### config.mk
export PLATFORM = ihp-sg13g2
export DESIGN_NAME = exhaustive_stim_capture
export DESIGN_NICKNAME = d
export VERILOG_FILES = /design/src/rtl/esc_pkg.sv /design/src/rtl/misr_compactor.sv /design/src/rtl/exhaustive_stim_capture.sv
export SDC_FILE = /design/constraint.sdc
export NUM_CORES = 1
export LEC_CHECK = 0
export BUFFER_PORTS_ARGS = -buffer_cell sg13g2_buf_4
export CORE_MARGIN = 35
export CORE_UTILIZATION = 58
export CTS_BUF_LIST = sg13g2_buf_8
export CTS_CLUSTER_DIAMETER = 40
export DETAILED_ROUTE_END_ITERATION = 8
export GPL_TIMING_DRIVEN = 0
export PLACE_DENSITY = 0.86
export SYNTH_ARGS = -nofsm -noshare
export SYNTH_HDL_FRONTEND = slang
export SYNTH_SLANG_ARGS = --single-unit
### constraint.sdc
create_clock -name CK -period 1.3 [get_ports CK]
set_input_delay 0.26 -clock CK [delete_from_list [all_inputs] [get_ports CK]]
set_output_delay 0.26 -clock CK [all_outputs]
set_load 0.005 [all_outputs]
### src/rtl/esc_pkg.sv
// Shared types and helpers for the exhaustive stimulus capture engine.
package esc_pkg;

   typedef enum logic [2:0] {
      IDLE   = 3'd0,
      APPLY  = 3'd1,
      SETTLE = 3'd2,
      SAMPLE = 3'd3,
      DONE   = 3'd4
   } esc_state_t;

   localparam logic [15:0] MISR_POLY_16 = 16'h1021;

   // Binary to reflected Gray code; callers truncate to their own width.
   function automatic logic [15:0] bin2gray(input logic [15:0] b);
      return b ^ (b >> 1);
   endfunction

endpackage

### src/rtl/misr_compactor.sv
// Multiple-input signature register: shift left, fold the MSB back through
// POLY, and XOR in the zero-extended response word.
module misr_compactor
   import esc_pkg::*;
#(
   parameter int               SIG_W  = 16,
   parameter int               N_IN_W = 1,
   parameter logic [SIG_W-1:0] POLY   = SIG_W'(MISR_POLY_16)
) (
   input  logic              CK,
   input  logic              reset,
   input  logic              clr,
   input  logic              en,
   input  logic [N_IN_W-1:0] din,
   output logic [SIG_W-1:0]  sig
);

   logic [SIG_W-1:0] r_sig;
   logic [SIG_W-1:0] w_sig_next;

   // Next signature value from the current state and the incoming response.
   always_comb begin
      w_sig_next = {r_sig[SIG_W-2:0], 1'b0}
                 ^ (r_sig[SIG_W-1] ? POLY : '0)
                 ^ SIG_W'(din);
   end

   // Signature register: clear has priority over compaction.
   // NOTE: sequential state uses non-blocking assignments so every register
   // samples pre-edge values regardless of statement order.
   always_ff @(posedge CK or posedge reset) begin
      if (reset)      r_sig <= '0;
      else if (clr)   r_sig <= '0;
      else if (en)    r_sig <= w_sig_next;
   end

   assign sig = r_sig;

endmodule

### src/rtl/exhaustive_stim_capture.sv
// Exhaustive stimulus engine: sweeps all 2^N_IN patterns (binary or Gray
// order) into a DUT, samples each response after SETTLE_CYC cycles and
// compacts the responses into a MISR signature.
// Optional feature: define GOLDEN_CHECK_EN to add golden_sig / mismatch.
module exhaustive_stim_capture
   import esc_pkg::*;
#(
   parameter int               N_IN       = 4,
   parameter int               N_OUT      = 1,
   parameter int               SETTLE_CYC = 1,
   parameter int               SIG_W      = 16,
   parameter logic [SIG_W-1:0] POLY       = SIG_W'(MISR_POLY_16)
) (
   input  logic              CK,
   input  logic              reset,
   input  logic              start,
   input  logic              gray_mode,
   output logic [N_IN-1:0]   dut_in,
   input  logic [N_OUT-1:0]  dut_out,
   output logic              busy,
   output logic              sample_valid,
   output logic [N_OUT-1:0]  sample_data,
   output logic [N_IN:0]     pattern_count,
   output logic [SIG_W-1:0]  signature,
   output logic              done
`ifdef GOLDEN_CHECK_EN
   ,
   input  logic [SIG_W-1:0]  golden_sig,
   output logic              mismatch
`endif
);

   localparam bit       HAS_SETTLE  = (SETTLE_CYC > 0);
   localparam logic [7:0] SETTLE_LAST = 8'((SETTLE_CYC > 0) ? SETTLE_CYC - 1 : 0);

   esc_state_t        r_state, w_next_state;
   logic [N_IN-1:0]   r_cnt;
   logic [N_IN-1:0]   r_dut_in;
   logic [N_IN:0]     r_pattern_count;
   logic [7:0]        r_settle;
   logic              r_gray;

   logic              w_start_ok;
   logic              w_last;
   logic [N_IN-1:0]   w_cnt_inc;
   logic [15:0]       w_gray_full;
   logic [N_IN-1:0]   w_next_pat;

   assign w_start_ok  = (r_state == IDLE) && start;
   assign w_last      = (r_cnt == {N_IN{1'b1}});
   assign w_cnt_inc   = r_cnt + 1'b1;
   assign w_gray_full = bin2gray(16'(w_cnt_inc));
   assign w_next_pat  = r_gray ? w_gray_full[N_IN-1:0] : w_cnt_inc;

   // State register.
   always_ff @(posedge CK or posedge reset) begin
      if (reset) r_state <= IDLE;
      else       r_state <= w_next_state;
   end

   // Next-state logic.
   // NOTE: the default assignment first keeps this block free of latches.
   always_comb begin
      w_next_state = r_state;
      case (r_state)
         IDLE:    if (start) w_next_state = APPLY;
         APPLY:   w_next_state = HAS_SETTLE ? SETTLE : SAMPLE;
         SETTLE:  if (r_settle == SETTLE_LAST) w_next_state = SAMPLE;
         SAMPLE:  w_next_state = w_last ? DONE : APPLY;
         DONE:    w_next_state = IDLE;
         default: w_next_state = IDLE;
      endcase
   end

   // Counter, settle timer, pattern register and sample counter. The pattern
   // is loaded on entry to APPLY so it is already on dut_in during APPLY.
   always_ff @(posedge CK or posedge reset) begin
      if (reset) begin
         r_cnt           <= '0;
         r_dut_in        <= '0;
         r_pattern_count <= '0;
         r_settle        <= '0;
         r_gray          <= 1'b0;
      end else begin
         case (r_state)
            IDLE: begin
               if (start) begin
                  r_cnt           <= '0;
                  r_dut_in        <= '0;
                  r_pattern_count <= '0;
                  r_gray          <= gray_mode;
               end
            end
            APPLY:  r_settle <= '0;
            SETTLE: r_settle <= r_settle + 8'd1;
            SAMPLE: begin
               r_pattern_count <= r_pattern_count + 1'b1;
               if (!w_last) begin
                  r_cnt    <= w_cnt_inc;
                  r_dut_in <= w_next_pat;
               end
            end
            default: ;
         endcase
      end
   end

   misr_compactor #(
      .SIG_W  (SIG_W),
      .N_IN_W (N_OUT),
      .POLY   (POLY)
   ) u_misr (
      .CK    (CK),
      .reset (reset),
      .clr   (w_start_ok),
      .en    (r_state == SAMPLE),
      .din   (dut_out),
      .sig   (signature)
   );

`ifdef GOLDEN_CHECK_EN
   logic             r_mismatch;
   logic [SIG_W-1:0] w_sig_final;

   // Signature value that the last SAMPLE commits, compared as DONE is entered.
   always_comb begin
      w_sig_final = {signature[SIG_W-2:0], 1'b0}
                  ^ (signature[SIG_W-1] ? POLY : '0)
                  ^ SIG_W'(dut_out);
   end

   // Golden compare flag: cleared at start, set on entry to DONE.
   always_ff @(posedge CK or posedge reset) begin
      if (reset)                                r_mismatch <= 1'b0;
      else if (w_start_ok)                      r_mismatch <= 1'b0;
      else if ((r_state == SAMPLE) && w_last)   r_mismatch <= (w_sig_final != golden_sig);
   end

   assign mismatch = r_mismatch;
`endif

   assign dut_in        = r_dut_in;
   assign pattern_count = r_pattern_count;
   assign busy          = (r_state == APPLY) || (r_state == SETTLE) || (r_state == SAMPLE);
   assign sample_valid  = (r_state == SAMPLE);
   assign sample_data   = (r_state == SAMPLE) ? dut_out : '0;
   assign done          = (r_state == DONE);

endmodule

# Word-level counts from Yosys, hierarchy flattened
# Index checks and enable logic that the tools add are counted.
op_classes:
  n_addsub: 3
  n_eq_ne: 8
  mux: 17
  bitwise_logic: 3
  n_reduce_logical: 12
op_table:
  columns: ["operator", "count"]
  rows:
  - ["2-to-1 mux 16 bit", 2]
  - ["2-to-1 mux 4 bit", 4]
  - ["one-hot mux 4 bit (2 select lines)", 2]
  - ["one-hot mux 8 bit (2 select lines)", 1]
  - ["XOR 16 x 1 -> 16 bit", 1]
  - ["XOR 16 bit", 1]
  - ["2-to-1 mux 13 bit", 1]
  - ["one-hot mux 3 bit (4 select lines)", 1]
  - ["one-hot mux 5 bit (2 select lines)", 1]
  - ["2-to-1 mux 3 bit", 3]
  - ["adder 8 x 1 -> 8 bit (second input constant)", 1]
  - ["logical NOT 8 bit", 1]
  - ["== test 3 x 2 -> 1 bit (second input constant)", 2]
  - ["!= test 2 bit (second input constant)", 3]
  - ["AND reduction 2 bit", 3]
  - ["nonzero test 2 bit", 3]
  - ["adder 5 x 1 -> 5 bit (second input constant)", 1]
  - ["2-to-1 mux 5 bit", 1]
  - ["adder 4 x 1 -> 4 bit (second input constant)", 1]
  - ["== test 4 bit (second input constant)", 1]
  - ["XOR 4 x 3 -> 4 bit", 1]
  - ["== test 3 x 1 -> 1 bit (second input constant)", 1]
  - ["== test 3 bit (second input constant)", 1]
  - ["logical NOT 3 bit", 1]
  - ["4 further kinds", 5]
word_totals:
  ff_bits: 41
  in_bits: 5
  output_inout_bits: 29

# Depth between registers and ports, before layout
depth:
  ltp_word: 5
  ltp_mapped: 6
  depth_no_buf: 4

# Hierarchy
# A second synthesis with hierarchy kept.
unflattened:
  hier_cells: 224
  hier_area_um2: 3808.2
modules_own_cells:
  columns: ["mod", "instances", "cells_each", "area_each_um2"]
  rows:
  - ["exhaustive_stim_capture", 1, 154, 2494.6]
  - ["misr_compactor", 1, 70, 1313.6]

# Least setup slack after synthesis
# No wires, ideal clock.
synth_path:
  path_type: "register to output"
  from: "register r_state[1]"
  to: "output sample_data"
  arrival_ns: 0.705
  required_ns: 1.040
  path_slack_ns: 0.335
  path_stages_with_launch: 6
  path_buffers: 2
  cell_sequence: "dfrbpq_1 nand3b_1 buf_2 inv_2 buf_2 and2_1"
synth_between:
  elab_chain_len: 2
synth_lines:
  columns: ["element", "line_no", "text"]
  rows:
  - ["start, declared", "exhaustive_stim_capture.sv:36", "esc_state_t r_state, w_next_state;"]
  - ["start signal, assigned", "exhaustive_stim_capture.sv:58", "else r_state <= w_next_state;"]
  - ["== test 3 x 2 -> 1 bit", null, null]
  - ["net sample_valid", "exhaustive_stim_capture.sv:21", "output logic sample_valid,"]
  - ["2-to-1 mux 1 bit", "exhaustive_stim_capture.sv:146", "assign sample_data = (r_state == SAMPLE) ? dut_out : '0;"]
  - ["end, declared", "exhaustive_stim_capture.sv:22", "output logic [N_OUT-1:0] sample_data,"]
# The timed path passes the listed nets, and every way through them passes these cells.

# Worst setup path after layout
layout_path:
  from: "register r_state[2]"
  to: "output sample_data"
layout_between:
  elab_chain_len: 2
layout_lines:
  columns: ["element", "line_no"]
  rows:
  - ["== test 3 x 2 -> 1 bit", "exhaustive_stim_capture.sv:146"]
  - ["2-to-1 mux 1 bit", "exhaustive_stim_capture.sv:146"]
# Every way passes these cells.

==> summary.txt <==
STA
  • Max-fanout violation count: 0
  • Final Skew: 0.00127 ns
  • Tcrit/Tclk final: 0.953
  • Final WS setup: 0.0611 ns
  • Tightest Pin Transition: 0.266 ns
  • Hold Vio Cnt, Final: 0
  • Final setup viols: 0
  • F_max: 0.807 GHz
  • Slew headroom: 0.894
  • Min Tclk post-route: 1.24 ns
  • Pins over their slew limit: 0
  • RSZ-0062 raised after global routing: no

Cells and area
  • Final Instance Count excl. Fillers: 269
  • # diodes: 0
  • Fraction of layout instances using a drive strength above 1: 0.234
  • Nets: 276
  • Area Growth Syn to Fin: 23.1%

Placement
  • Post-DP HPWL: 5400 µm
  • Dpl cells: 259
  • Placer congestion estimate: 0.513
  • Pre-CTS setup slack: -0.0146 ns
  • I/O Buffers: 33

Worst setup path
  • Worst path slowest cell: dfrbpq_2
  • Crit path DAT: 0.98 ns
  • Worst r2r src: r_state[0]$_DFFE_PP0P_
  • CP peak stage delay: 0.20 ns
  • CP required: 1.04 ns
  • Most used cell, CP: buf_4
  • CP Cell Sequence: nand3b_1, buf_4, inv_2, buf_4, and2_1, buf_4
  • Endpoint class of the critical path: output port
  • R2R Path End: r_settle[6]$_DFFE_PP0P_
  • Worst setup SP type: flip-flop
  • CP max FO: 8
  • Critical path type: reg -> out
  • Worst Reg-to-Reg Cells: 7
  • Setup slack, reg-to-reg: 0.09 ns

Clock network
  • CTS tree: built
  • Hold_buf cts: 0
  • Htree depth: 3
  • Clk Latency, worst-skew pair: 0.17 ns
  • CTS Sinks: 40
  • Longest Clk Path Bufs: 2
  • Reg clk slew, reported paths: 0.03 ns
  • CTS buffer count: 9
  • Root buf cell: buf_8

Yosys
  • Distinct cells, synth: 31
  • Post-synthesis register bit count: 40
  • Synth area leader: dfrbpq_1
  • Gate Count Post-Synth: 210
  • Mean Syn Cell Area: 17.2 µm²
  • Post-synth net total: 215
  • Post-synth top cells: 40 x dfrbpq_1, 33 x nand2_1, 22 x o21ai_1, 21 x a21oi_1, 12 x nor2_1
  • Post-Syn Area: 3600 µm²
  • Yosys warning count: 1
  • Count leader, synth: dfrbpq_1
  • Area contributors post-synth: dfrbpq_1 54%, nand2_1 6.7%, o21ai_1 5.5%
  • Area fraction of the dominant cell type after synthesis: 0.544
  • Ys flop type: dfrbpq_1
  • Sequential fraction of the synthesis area: 0.544

Detailed routing
  • Initial DRC count: 69
  • DR WL/cell: 26.1 µm
  • Drt via density: 6.24
  • Via count: 1679
  • Remaining DRCs: 0
  • Overall routed net length: 7020 µm
  • Post-route ant nets: 0
  • Pre-Repair DR Iteration Count: 4

Run
  • Max-Cap Viols: 0

Worst hold path
  • WHS Endpoint: r_gray$_DFFE_PP0P_
  • Hold Startpoint: gray_mode
  • Hold depth: 2
  • Hold Path Class: in -> reg

Floorplanning
  • CORE AREA: 5950 µm²
  • Tapcell Cnt: 0
  • Die H: 149 µm
  • Die area: 22100 µm²
  • Die W: 149 µm
  • Initial Util: 0.605
  • # rows: 20
  • IO Pins: 34

GRT
  • Largest net degree at the start of global routing: 9
  • Antenna violations before repair: 0
  • Global Route Usage Sum: 0.0435
  • First-pass GRT wire length: 10700 µm
  • Vias in the first global route: 1684
  • Remaining global-route overflow: 0

Power
  • P per Cell Area: 1110 nW/µm²
  • Leak Pwr: 126 nW
  • Peak VDD IR: 9.69 mV
  • Total power: 0.00493 W

Run status
  • Outcome: complete, no violations
[cell type report]
type | instances | area [µm²]
plain buffers | 12 | 142
multi-input cells | 150 | 1460
fillers | 277 | 1520
inverters | 7 | 39.9
flip-flops and latches | 40 | 1960
repair buffers | 51 | 621
clock buffers | 9 | 212
[sequential cells by signal, summed over array words and instances, names as in the netlist]
signal / count
pattern_count: 5
dut_in: 3
r_settle: 8
r_gray: 1
u_misr.sig: 16
r_state: 3
r_cnt: 4
[timing repair]
action | 4_1_cts | 5_1_grt
pin swaps | 1 | 0
resized for setup | 5 | 2
hold endpoints to repair | 0 | 0
setup endpoints to repair | 1 | 4
setup buffers | 2 | 0
[worst max-delay path by stage]
stage | startpoint | endpoint | cells after the start
4_1_cts | r_state[2]$_DFFE_PP0P_ | sample_data | 6
5_1_grt | r_state[2]$_DFFE_PP0P_ | sample_data | 6
3_3_place_gp | reset | pattern_count[3]$_DFFE_PP0P_ | 2
6_report | r_state[2]$_DFFE_PP0P_ | sample_data | 6
2_1_floorplan | reset | dut_in[0]$_DFFE_PP0P_ | 1
3_5_place_dp | r_state[1]$_DFFE_PP0P_ | sample_data | 7
[cells by family (layout without fill, tap and decap cells)]
| family | after synthesis | in the layout | share of synthesized area |
|---|---|---|---|
| multiplexers | 3 | 3 | 0.0151 |
| XOR/XNOR | 8 | 8 | 0.0322 |
| flip-flops | 40 | 40 | 0.544 |
| AO/OA/AOI/OAI | 59 | 59 | 0.166 |
| buffers and inverters | 20 | 79 | 0.0514 |
| AND/OR/NAND/NOR | 80 | 80 | 0.191 |
[layer usage]
| layer | up-vias | routed length, µm | GRT usage | share of wire |
|---|---|---|---|---|
| Metal2 | 763 | 3760 | 0.106 | 0.54 |
| Metal1 | 882 | - | - | - |
| Metal5 | - | 0 | 0 | 0 |
| Metal4 | 0 | 106 | 0 | 0.015 |
| Metal3 | 34 | 3150 | 0.0715 | 0.45 |
[stage by stage]
step,instance area [µm²],TNS (ns),util,hold slack [ns]
floorplan,3600,0,-,0.277
global placement,4080,-7.57,0.686,0.282
detailed placement,4200,-0.0146,0.705,0.287
CTS,4430,0,0.745,0.279
global route,4430,0,0.745,0.275
finish,4430,0,0.745,0.284
[cell usage in the layout, fill, tap and decap left out, drive strengths merged]
cell type	count
a21o	9
a21oi	21
a221oi	5
a22oi	2
and2	6
and3	2
and4	1
buf	72
dfrbpq	40
inv	7
mux2	3
nand2	33
nand2b	3
nand3	2
nand3b	1
nand4	4
nor2	15
nor2b	3
nor3	5
nor4	3
o21ai	22
or2	2
xnor2	4
xor2	4
[critical path, delay by kind of cell (launching register included)]
family / cells / cell delay (ns)
buffers and inverters: 4 / 0.40
AND/OR/NAND/NOR: 2 / 0.21
flip-flops: 1 / 0.20
[power by group]
group | internal [W] | switching (W)
clock | 0.000507 | 0.000302
sequential | 0.00226 | 0.000278
combinational | 0.000802 | 0.000776
total | 0.00357 | 0.00136
No activity file was read; power rests on OpenSTA's default activity.
